File: src/rtl/bcd_reaction_counter.sv
// Multi-digit BCD elapsed-time counter with RUN->STOP result capture and overflow flag.
// Best-result tracking is built only when BCD_REACTION_BEST_EN is defined.
module bcd_reaction_counter #(
  parameter int DIGITS   = 4,
  parameter bit SATURATE = 1'b1,
  parameter int TICK_DIV = 1
) (
  input  logic                clk_1khz,
  input  logic                rst_n,
  input  logic [1:0]          cmd,
  input  logic                tick_en,
  input  logic                best_clr,
  output logic [4*DIGITS-1:0] bcd_out,
  output logic [4*DIGITS-1:0] result_out,
  output logic                result_valid,
  output logic                running,
  output logic                overflow,
  output logic [4*DIGITS-1:0] best_out
);

  localparam int W  = 4 * DIGITS;
  localparam int PW = (TICK_DIV > 1) ? $clog2(TICK_DIV) : 1;
  localparam logic [W-1:0]  ALL_NINES = {DIGITS{4'h9}};
  localparam logic [PW-1:0] PRE_LAST  = PW'(TICK_DIV - 1);

  typedef enum logic [1:0] {
    S_IDLE  = 2'b00,
    S_ARMED = 2'b01,
    S_RUN   = 2'b10,
    S_STOP  = 2'b11
  } state_e;

  state_e         state_q, state_d, prev_q;
  logic [PW-1:0]  pre_q, pre_d;
  logic [W-1:0]   cnt_q, cnt_d, cnt_inc;
  logic [W-1:0]   result_q, result_d;
  logic           ovf_q, ovf_d;
  logic           rv_q, rv_d;
  logic           step;
  logic           run_to_stop;
  logic           carry;
  logic [3:0]     digit;

  always_ff @(posedge clk_1khz or negedge rst_n) begin
    if (!rst_n) begin
      state_q  <= S_IDLE;
      prev_q   <= S_IDLE;
      pre_q    <= '0;
      cnt_q    <= '0;
      result_q <= '0;
      ovf_q    <= 1'b0;
      rv_q     <= 1'b0;
    end else begin
      state_q  <= state_d;
      prev_q   <= state_q;
      pre_q    <= pre_d;
      cnt_q    <= cnt_d;
      result_q <= result_d;
      ovf_q    <= ovf_d;
      rv_q     <= rv_d;
    end
  end

  // Decimal +1 with the carry rippling through all digits in one cycle.
  always_comb begin
    cnt_inc = '0;
    carry   = 1'b1;
    digit   = 4'd0;
    for (int k = 0; k < DIGITS; k++) begin
      digit = cnt_q[4*k +: 4];
      if (carry && (digit == 4'd9)) begin
        cnt_inc[4*k +: 4] = 4'd0;
      end else if (carry) begin
        cnt_inc[4*k +: 4] = digit + 4'd1;
        carry             = 1'b0;
      end else begin
        cnt_inc[4*k +: 4] = digit;
      end
    end
  end

  always_comb begin
    state_d     = state_e'(cmd);
    pre_d       = pre_q;
    cnt_d       = cnt_q;
    ovf_d       = ovf_q;
    step        = 1'b0;
    run_to_stop = (prev_q == S_RUN) && (state_q == S_STOP);
    result_d    = run_to_stop ? cnt_q : result_q;
    rv_d        = run_to_stop;

    case (state_q)
      S_IDLE, S_ARMED: begin
        pre_d = '0;
        cnt_d = '0;
        ovf_d = 1'b0;
      end
      S_RUN: begin
        if (tick_en) begin
          if (pre_q == PRE_LAST) begin
            pre_d = '0;
            step  = 1'b1;
          end else begin
            pre_d = pre_q + 1'b1;
          end
        end
      end
      default: ;
    endcase

    if (step) begin
      if (cnt_q == ALL_NINES) begin
        ovf_d = 1'b1;
        cnt_d = SATURATE ? ALL_NINES : '0;
      end else begin
        cnt_d = cnt_inc;
      end
    end
  end

  assign bcd_out      = cnt_q;
  assign result_out   = result_q;
  assign result_valid = rv_q;
  assign running      = (state_q == S_RUN);
  assign overflow     = ovf_q;

`ifdef BCD_REACTION_BEST_EN
  logic [W-1:0] best_q, best_d;

  // Packed BCD with valid digits orders exactly like its decimal value, so a
  // plain magnitude compare is the MS-digit-first digit-wise compare.
  always_comb begin
    best_d = best_q;
    if (best_clr) begin
      best_d = ALL_NINES;
    end else if (run_to_stop && !ovf_q && (cnt_q < best_q)) begin
      best_d = cnt_q;
    end
  end

  always_ff @(posedge clk_1khz or negedge rst_n) begin
    if (!rst_n) begin
      best_q <= ALL_NINES;
    end else begin
      best_q <= best_d;
    end
  end

  assign best_out = best_q;
`else
  logic unused_best_clr;
  assign unused_best_clr = best_clr;
  assign best_out        = ALL_NINES;
`endif

endmodule
File: config.mk
export PLATFORM = ihp-sg13g2
export DESIGN_NAME = bcd_reaction_counter
export DESIGN_NICKNAME = d
export VERILOG_FILES = /design/src/rtl/bcd_reaction_counter.sv
export SDC_FILE = /design/constraint.sdc
export NUM_CORES = 1
export LEC_CHECK = 0
export BUFFER_PORTS_ARGS = -buffer_cell sg13g2_buf_1
export CORE_ASPECT_RATIO = 0.7
export CORE_MARGIN = 25
export CORE_UTILIZATION = 56
export DETAILED_ROUTE_END_ITERATION = 12
export PLACE_DENSITY_LB_ADDON = 0.08
export SLEW_MARGIN = 40
export SYNTH_ARGS = -nofsm -noshare
export SYNTH_HDL_FRONTEND = slang
export SYNTH_SLANG_ARGS = --single-unit
File: constraint.sdc
create_clock -name clk_1khz -period 2.65 [get_ports clk_1khz]
set_input_delay 0.1325 -clock clk_1khz [delete_from_list [all_inputs] [get_ports clk_1khz]]
set_output_delay 0.1325 -clock clk_1khz [all_outputs]
set_load 0.05 [all_outputs]
Word level (Yosys, flattened, before mapping):

Index checks and enable logic that the tools add are counted.

* word-level logic and storage cells: 62
* register bits after elaboration: 39
* output and inout bits: 51
* bits of input ports: 6

* eq/ne operators: 13
* mux-type cells: 22
* $add $sub $neg: 5
* reductions and logical operators: 12

Operators with widths (number)
* two-way mux 16 bit: 3
* two-way mux 4 bit: 7
* adder 4 x 1 -> 4 bit, second input constant: 4
* equality test 16 bit, second input constant: 1
* equality test 4 bit, second input constant: 4
* != test 4 x 1 -> 1 bit, second input constant: 3
* two-way mux 1 bit: 11
* AND reduction 2 bit: 4
* equality test 2 bit, second input constant: 3
* logical AND 1 bit: 4
* nonzero test 2 bit: 2
* equality test 2 x 1 -> 1 bit, second input constant: 1
* logical NOT 2 bit: 1
* != test 2 bit, second input constant: 1
* one-hot mux 1 bit (2 select lines): 1
* OR reduction 2 bit: 1
* adder 1 bit, second input constant: 1

Depth between registers and ports, before layout:

Gate-level depths: netlist (run 1).

* word-level depth: 10
* mapped depth: 6
* gate-level depth less buffers: 5

Worst setup path before layout (run 1):

OpenSTA, ideal clock, no wires.

* path type: register to register
* start: register cnt_q[4], in the netlist bcd_out[4]
* end: register cnt_q[15], in the netlist bcd_out[15]
* path buffers: 0
* setup time: 0.132 ns
* clock period less this slack: 1.247 ns
* stages on the path, launching flop included: 6
* data required time: 2.518 ns
* setup slack: 1.403 ns
* arrival time: 1.115 ns
* path through: dfrbpq_1 nand2b_1 nor4_1 nand4_1 or2_1 o21ai_1

* longest elaborated chain between the ends: 9
* elaborated cells on any way between the ends: 12
* classes of those cells: 3 x eq/ne; 5 x mux; 4 x reduce/logical

RTL lines
* start: declaration: line 35 `logic [W-1:0] cnt_q, cnt_d, cnt_inc;`
* start signal: assignment: line 57 `cnt_q <= cnt_d;`
* equality test 4 bit: line 71 `if (carry && (digit == 4'd9)) begin`
* logical AND 1 bit: line 71
* two-way mux 1 bit: line 71
* logical AND 1 bit: line 71
* two-way mux 1 bit: line 71
* logical AND 1 bit: line 71
* two-way mux 4 bit: line 71
* two-way mux 16 bit: line 112 `if (cnt_q == ALL_NINES) begin`
* two-way mux 16 bit: line 111 `if (step) begin`

Parallel ways exist; a longest one is shown, timed or not.
A chain may end at the register's enable or synchronous reset.

Worst setup path after layout (run 1):

* start: register state_q[1]
* end: register result_q[6], in the netlist result_out[6]

* longest elaborated chain between the ends: 2

RTL lines
* start: declaration: line 33 `state_e state_q, state_d, prev_q;`
* start signal: assignment: line 54 `state_q <= state_d;`
* equality test 2 bit: line 88 `run_to_stop = (prev_q == S_RUN) && (state_q == S_STOP);`
* logical AND 1 bit: line 88
* end signal: assignment: line 58 `result_q <= result_d;`
* end: declaration: line 36 `logic [W-1:0] result_q, result_d;`

No other way between the ends.

==> implementation parameters, run 1 <==
Parameter                              Value

Drt
  Routed Antenna Nets ... 0
  Drt first-iter violations ... 45
  Drt wl/cell ... between 20 and 30 um
  Vias per cell ... 5.80
  Total wire length ... between 6 and 7 mm
  DRC violations left ... 0
  First-pass detailed-route iteration total ... 4
  Vias after detailed routing ... approximately 1400

Power and ir drop
  Maximum vdd drop ... 3.32 mV
  Pwr per Cell Area ... around 300 nW/um^2
  Leakage power summed over all cells ... between 100 and 150 nW

Global routing
  GRT Residual Overflow ... 0
  Overall global routing resource usage ... 5.55%
  Antenna violations before repair ... 0
  Pin count of the biggest net entering global routing ... 9
  Number of global-route vias before repair ... 1405
  Wire length of the first global-routing pass ... 9.34 mm

STA
  Final number of max-transition violations ... 0
  Max_slew headroom ... 80.1%
  Worst setup skew after layout ... around 0.0050 ns
  Max Fclk ... 786 MHz
  Pins over their fanout limit ... 0
  Setup tns final ... 0 ns
  Unrepaired setup endpoints after global routing ... no
  Shortest clock period the worst path allows after layout ... ~1.3 ns
  Number of endpoints failing setup at the final stage ... 0
  Final worst-path cycle share ... 48.0%
  Worst-margin pin slew ... between 0.4 and 0.5 ns
  Count of final hold-check violations ... 0

Critical path
  Crit start category ... flip-flop
  R2R depth ... 3
  Type of the worst setup path ... reg -> reg
  Source of the worst register-to-register timing path ... state_q[1]
  Cell at the slowest stage of the critical path ... nand4_1
  Required time at the worst-slack endpoint ... about 2.8 ns
  Reg2Reg Setup Slack ... ~1.4 ns
  Critical path peak fanout ... 8
  Crit path arrival time ... approximately 1.4 ns
  CP Capture Type ... flip-flop
  Worst path cell trace ... nand4_1 -> buf_1 -> mux2_1
  Crit-path max cell delay ... 0.45 ns
  Reg2reg end ... result_out[6]

Placement
  Input/output buffers ... 39
  Placer Congestion ... around 0.56
  Dpl cell area ... between 3000 and 4000 sq um
  Final HPWL DP ... roughly 4.8 mm

Hold path
  Classification of the worst-slack hold path ... in -> async

Floorplanning
  Die Footprint ... around 16000 sq um
  Placement Rows ... 16
  Die outline width ... 140 um
  Count of pins on the block boundary ... 57
  Vertical extent of the die ... 113 um
  Count of inserted tapcells ... 0
  Total core area ... 5430 sq um
  Initial Util ... about 60%

Run
  Max-cap violations ... 0

Layout
  Share of cells above drive strength 1 ... 5.15%
  Area of the multi-input gates ... around 1100 sq um
  Area grow syn2layout ... 15.4%
  Fill cells ... between 200 and 300
  FF/Latch Area ... around 1900 sq um
  Post-layout net count ... roughly 240
  Total non-filler cell area in the finished layout ... around 3700 sq um
  Number of diodes added for antenna fixing ... 0

Logic synthesis
  Leading post-synthesis cells by cell area ... dfrbpq_1 (58%), mux2_1 (6.8%), o21ai_1 (4.8%)
  Primary flip-flop cell chosen by synthesis mapping ... dfrbpq_1
  Cell accounting for the most synthesized area ... dfrbpq_1
  Synth Warn # ... 1
  Number of standard cells after synthesis ... 176
  FF+latch count, synth ... 38
  Top cells by instance count after synthesis ... dfrbpq_1 (38), buf_1 (21), o21ai_1 (17), mux2_1 (12), nand2_1 (11)
  Syn Std Cell Area ... around 3200 sq um
  Sequential cell area fraction in the yosys report ... roughly three fifths
  Number of distinct library cell variants in the gate-level netlist after synthesis ... 28
  Portion of synthesized cell area occupied by the leading cell type ... a little under 60%
  Most frequent cell after synthesis ... dfrbpq_1
  Post-Synthesis Mean Instance Area ... between 15 and 20 sq um

CTS
  Library cell used as clock root buffer ... buf_4
  Insertion delay to the later sink of the worst-skew pair ... between 0.2 and 0.25 ns
  Clk pin slew, worst setup/hold paths ... 0.04 ns
  Maximum clock insertion buffer count ... 2
  Hold_buf cts ... 2
  CTS sink count ... 38
  Number of buffers inserted to repair setup after CTS ... 0
  CTS resizes ... 0
  Clock tree from TritonCTS ... built
  CTS buffer count ... 9
  Level count of the clock H-tree ... 3

Status
  Result of the run ... finished, final reports clean
==> state kept, by name, summed over array words and instances (netlist names) <==
name,flops
bcd_out,16
overflow,1
result_valid,1
prev_q,2
state_q,2
result_out,16
==> logic make-up after synthesis <==
| kind of cell | Yosys count | synth area share, % |
|---|---|---|
| AND/OR/NAND/NOR | 62 | 18.0 |
| buffers and inverters | 30 | 6.29 |
| XOR/XNOR | 6 | 2.72 |
| other | 2 | 0.454 |
| flip-flops | 38 | 58.2 |
| multiplexers | 12 | 6.80 |
| AO/OA/AOI/OAI | 26 | 7.54 |
==> per-layer routing <==
metal | wire length, um | global-route usage, % | up-vias
Metal5 | 5 | 0 | -
Metal3 | 3060 | 9.28 | 27
Metal1 | - | - | 711
Metal2 | 2940 | 13.4 | 609
Metal4 | 84 | 0 | 4
==> cell usage in the layout (no fill, tap or decap), types with 4 or more instances in the layout <==
master | Yosys | routed
tiehi | 1 | 8
mux2_1 | 12 | 12
a21oi_1 | 7 | 7
o21ai_1 | 17 | 17
nand2b_1 | 6 | 6
nand4_1 | 6 | 6
nor2_1 | 10 | 10
xor2_1 | 4 | 4
dfrbpq_1 | 38 | 38
tielo | 1 | 8
buf_4 | 0 | 9
nand3_1 | 8 | 8
buf_1 | 21 | 51
and2_1 | 6 | 6
inv_1 | 9 | 11
nand2_1 | 11 | 11
==> power by group <==
group	switching [mW]	internal, mW
clock	0.128	0.126
combinational	0.0503	0.0115
sequential	0.00376	0.781
==> stage by stage <==
step | hold slack [ns] | total power [mW] | std cells | worst slack [ns] | util [%]
floorplan | 0.165 | 0.842 | 190 | 1.40 | -
global placement | 0.218 | 0.852 | 220 | 1.40 | 64.8
global route | 0.175 | 1.14 | 233 | 1.26 | 68.0
detailed placement | 0.218 | 0.853 | 220 | 1.39 | 64.8
finish | 0.175 | 1.10 | 233 | 1.38 | 68.0
CTS | 0.177 | 1.11 | 233 | 1.37 | 68.0
==> worst max path at each step <==
stage	slack (ns)	to	startpoint
2_1_floorplan	1.40	bcd_out[15]	bcd_out[4]
3_3_place_gp	1.40	result_out[5]	state_q[1]
3_5_place_dp	1.39	result_out[6]	state_q[1]
4_1_cts	1.37	result_out[6]	state_q[1]
5_1_grt	1.26	result_out[12]	state_q[1]
6_report	1.38	result_out[6]	state_q[1]
==> layout make-up <==
class / count / share of cell area, %
sequential: 38 / 50.4
multi-input combinational: 106 / 30.4
timing repair buffer: 53 / 10.9
clock buffer: 9 / 3.54
tie: 16 / 3.14
inverter: 9 / 1.33
clock inverter: 2 / 0.295
==> critical path, delay by kind of cell, from the launching register on <==
kind / cells / cell delay, ns
multiplexers: 1 / 0.17
buffers and inverters: 1 / 0.27
AND/OR/NAND/NOR: 1 / 0.45
flip-flops: 1 / 0.26
(Power assumes the default switching activity.)
==> run 2, diff against run 1 <==
--- a/config.mk
+++ b/config.mk
@@ -5,10 +5,11 @@
 export SDC_FILE = /design/constraint.sdc
 export NUM_CORES = 1
 export LEC_CHECK = 0
+export ABC_AREA = 1
 export BUFFER_PORTS_ARGS = -buffer_cell sg13g2_buf_1
 export CORE_ASPECT_RATIO = 0.7
 export CORE_MARGIN = 25
-export CORE_UTILIZATION = 56
+export CORE_UTILIZATION = 52
 export DETAILED_ROUTE_END_ITERATION = 12
 export PLACE_DENSITY_LB_ADDON = 0.08
 export SLEW_MARGIN = 40
==> constraint.sdc (replaced) <==
create_clock -name clk_1khz -period 1.2 [get_ports clk_1khz]
set_input_delay 0.06 -clock clk_1khz [delete_from_list [all_inputs] [get_ports clk_1khz]]
set_output_delay 0.06 -clock clk_1khz [all_outputs]
set_load 0.05 [all_outputs]
==> implementation parameters, run 2 <==
Parameter                              Value

STA
  Worst-case setup margin in the final layout ... 0.130 ns (-1.25 ns)
  Number of endpoints failing setup at the final stage ... 0 (unchanged)
  Unrepaired setup endpoints after global routing ... no
  Max Fclk ... 935 MHz (+19%)
  Max_slew headroom ... 90.8% (+11 points)
  Pins over their fanout limit ... 0 (unchanged)
  Worst slack on hold paths ... 0.122 ns (-0.0532 ns)
  Worst setup skew after layout ... 0.00763 ns (+0.00266 ns)
  Shortest clock period the worst path allows after layout ... 1.07 ns (-0.203 ns)
  Final number of max-transition violations ... 0 (unchanged)
  Final worst-path cycle share ... 89.1% (+41 points)
  Worst-margin pin slew ... 0.231 ns (-0.267 ns)
  Setup tns final ... 0 ns (unchanged)
  Count of final hold-check violations ... 0 (unchanged)

Logic synthesis
  Sequential cell area fraction in the yosys report ... 57.3% (-0.84 points)
  Syn Std Cell Area ... 3250 sq um (+1.5%)
  Post-Synthesis Mean Instance Area ... 15.7 sq um (-14%)
  Leading post-synthesis cells by cell area ... dfrbpq_1 (57%), nand2_1 (9.2%), nor2_1 (5.4%)
  Cell accounting for the most synthesized area ... dfrbpq_1
  Number of distinct library cell variants in the gate-level netlist after synthesis ... 21 (-25%)
  Top cells by instance count after synthesis ... nand2_1 (41), dfrbpq_1 (38), nor2_1 (24), inv_1 (20), buf_1 (18)
  Synth Warn # ... 1 (unchanged)
  FF+latch count, synth ... 38 (unchanged)
  Portion of synthesized cell area occupied by the leading cell type ... 57.3% (-0.84 points)
  Most frequent cell after synthesis ... nand2_1
  Primary flip-flop cell chosen by synthesis mapping ... dfrbpq_1
  Number of standard cells after synthesis ... 207 (+18%)

Global routing
  Pin count of the biggest net entering global routing ... 9 (unchanged)
  Number of global-route vias before repair ... 1509 (+7.4%)
  GRT Residual Overflow ... 0 (unchanged)
  Overall global routing resource usage ... 5.31% (-0.24 points)
  Wire length of the first global-routing pass ... 9.78 mm (+4.7%)
  Antenna violations before repair ... 0 (unchanged)

Floorplanning
  Placement Rows ... 17 (+1)
  Die outline width ... 144 um (+2.9%)
  Vertical extent of the die ... 116 um (+2.5%)
  Count of inserted tapcells ... 0 (unchanged)
  Count of pins on the block boundary ... 57 (unchanged)
  Initial Util ... 54.0% (-5.0 points)
  Total core area ... 6010 sq um (+11%)
  Die Footprint ... 16800 sq um (+5.5%)

Drt
  Drt wl/cell ... 22.3 um (-15%)
  DRC violations left ... 0 (unchanged)
  Total wire length ... 6.12 mm (+0.51%)
  Routed Antenna Nets ... 0 (unchanged)
  Vias after detailed routing ... 1432 (+6.0%)
  Metal4 WL ... 56 um (-33%)
  Detail Route Metal3 WL ... 3.29 mm (+7.5%)
  Vias per cell ... 5.23 (-9.9%)
  Drt first-iter violations ... 43 (-4.4%)
  First-pass detailed-route iteration total ... 4 (unchanged)
  Routed length on Metal2 ... 2.78 mm (-5.5%)

Hold path
  Classification of the worst-slack hold path ... in -> async

Placement
  Input/output buffers ... 39 (unchanged)
  Dpl cell area ... 3640 sq um (+3.5%)
  Worst slack, placed ... 0.118 ns (-1.27 ns)
  Final HPWL DP ... 4.88 mm (+2.6%)
  Placer Congestion ... 0.566 (+1.3%)
  Placed cell count ... 261 (+19%)

Layout
  Post-layout util ... 63.6% (-4.4 points)
  Total non-filler cell area in the finished layout ... 3830 sq um (+3.6%)
  Commonest non-fill, non-tap cell in the layout ... buf_1
  Number of diodes added for antenna fixing ... 0 (unchanged)
  Post-layout net count ... 280 (+17%)
  Share of cells above drive strength 1 ... 8.76% (+3.6 points)
  Highest-count cells in the layout ignoring fill and taps ... buf_1 (56), nand2_1 (40), dfrbpq_1 (37)
  Area grow syn2layout ... 17.8%
  Post-route non-filler standard cell count ... 274 (+18%)

CTS
  Clk pin slew, worst setup/hold paths ... 0.05 ns (about the same)
  Level count of the clock H-tree ... 3 (unchanged)
  Insertion delay to the later sink of the worst-skew pair ... 0.23 ns (about the same)
  Number of buffers inserted to repair setup after CTS ... 0 (unchanged)
  CTS sink count ... 38 (unchanged)
  Library cell used as clock root buffer ... buf_4
  CTS buffer count ... 9 (unchanged)
  Clock tree from TritonCTS ... built
  Maximum clock insertion buffer count ... 2 (unchanged)

Power and ir drop
  Net switching power of the design ... 0.676 mW (+270%)
  Pwr per Cell Area ... 756 nW/um^2 (+150%)
  Proportion of power drawn by flip-flops and latches ... 65.3% (-6.0 points)
  Cell internal pwr ... 2.22 mW (+140%)
  Pwr Total ... 2.89 mW (+160%)
  Leakage power summed over all cells ... 152 nW (+19%)
  Portion of total power attributed to the clock network ... 19.2% (-3.9 points)
  Combinational power share ... 15.6% (+10 points)
  Maximum vdd drop ... 10.5 mV (+220%)
  Sw frac ... 23.4% (+6.8 points)

Status
  Result of the run ... finished, final reports clean

Critical path
  Crit path arrival time ... 1.16 ns (-0.23 ns)
  Crit start category ... flip-flop
  Type of the worst setup path ... reg -> reg
  Required time at the worst-slack endpoint ... 1.29 ns (-1.48 ns)
  Critical path peak fanout ... 7 (-1)
  CP Capture Type ... flip-flop

Run
  Max-cap violations ... 0 (unchanged)
[run 2: logic make-up after synthesis]
family | share of synthesized area (%)
xor+xnor | 1.79
other cells | 0.447
buf+inv | 8.32
simple gates | 21.7
compound gates | 8.21
mux | 2.23
flops | 57.3
[run 2: repair_timing]
action                                  in CTS  in global routing
endpoints found under the hold margin        2                  0
hold buffers                                 2                  0
endpoints found under the setup margin       0                  5
resized for setup                            0                  3
[run 2: area by class of cell]
| type | count | area [sq um] |
|---|---|---|
| fill | 325 | 2190 |
| sequential | 38 | 1860 |
| multi-input combinational | 126 | 1110 |
| timing repair buffer | 61 | 466 |
| clock buffer | 9 | 131 |
| inverter | 22 | 131 |
| tie | 16 | 116 |
| clock inverter | 2 | 10.9 |
[run 2: critical path: stages (launching register included)]
cell and delay [ns]:
dfrbpq_1 0.20, inv_4 0.04, nor2_2 0.06, nand2_2 0.12, inv_4 0.07, buf_1 0.11
nand2_1 0.13, nand2_2 0.09, nand2_1 0.06, o21ai_1 0.04
[run 2: power by group through the flow]
stage / Clock [mW] / Sequential, mW / Combinational [mW]
2_1_floorplan: 0 / 2.08 / 0.159
3_3_place_gp: 0 / 1.91 / 0.445
3_5_place_dp: 0 / 1.91 / 0.449
4_1_cts: 0.570 / 1.89 / 0.457
5_1_grt: 0.626 / 1.90 / 0.487
6_report: 0.555 / 1.89 / 0.450
[run 2: final timing paths]
| check | startpoint | to | slack (ns) | depth (start not counted) |
|---|---|---|---|---|
| min reg2reg | state_q[0] | prev_q[0] | 0.23 | 0 |
| min in group clk_1khz | tick_en | bcd_out[2] | 0.16 | 5 |
| max reg2reg | state_q[1] | bcd_out[14] | 0.13 | 9 |
| min | rst_n | result_out[11] | 0.12 | 1 |
| max in group asynchronous | rst_n | result_out[5] | 0.71 | 3 |
| max | state_q[1] | bcd_out[14] | 0.13 | 9 |
[run 2: routing by layer]
metal	up-vias	part of all wire, %	track usage [%]
Metal5	-	0	0
Metal2	629	45	11.0
Metal1	793	-	-
Metal3	10	54	10.2
Metal4	0	0.91	0
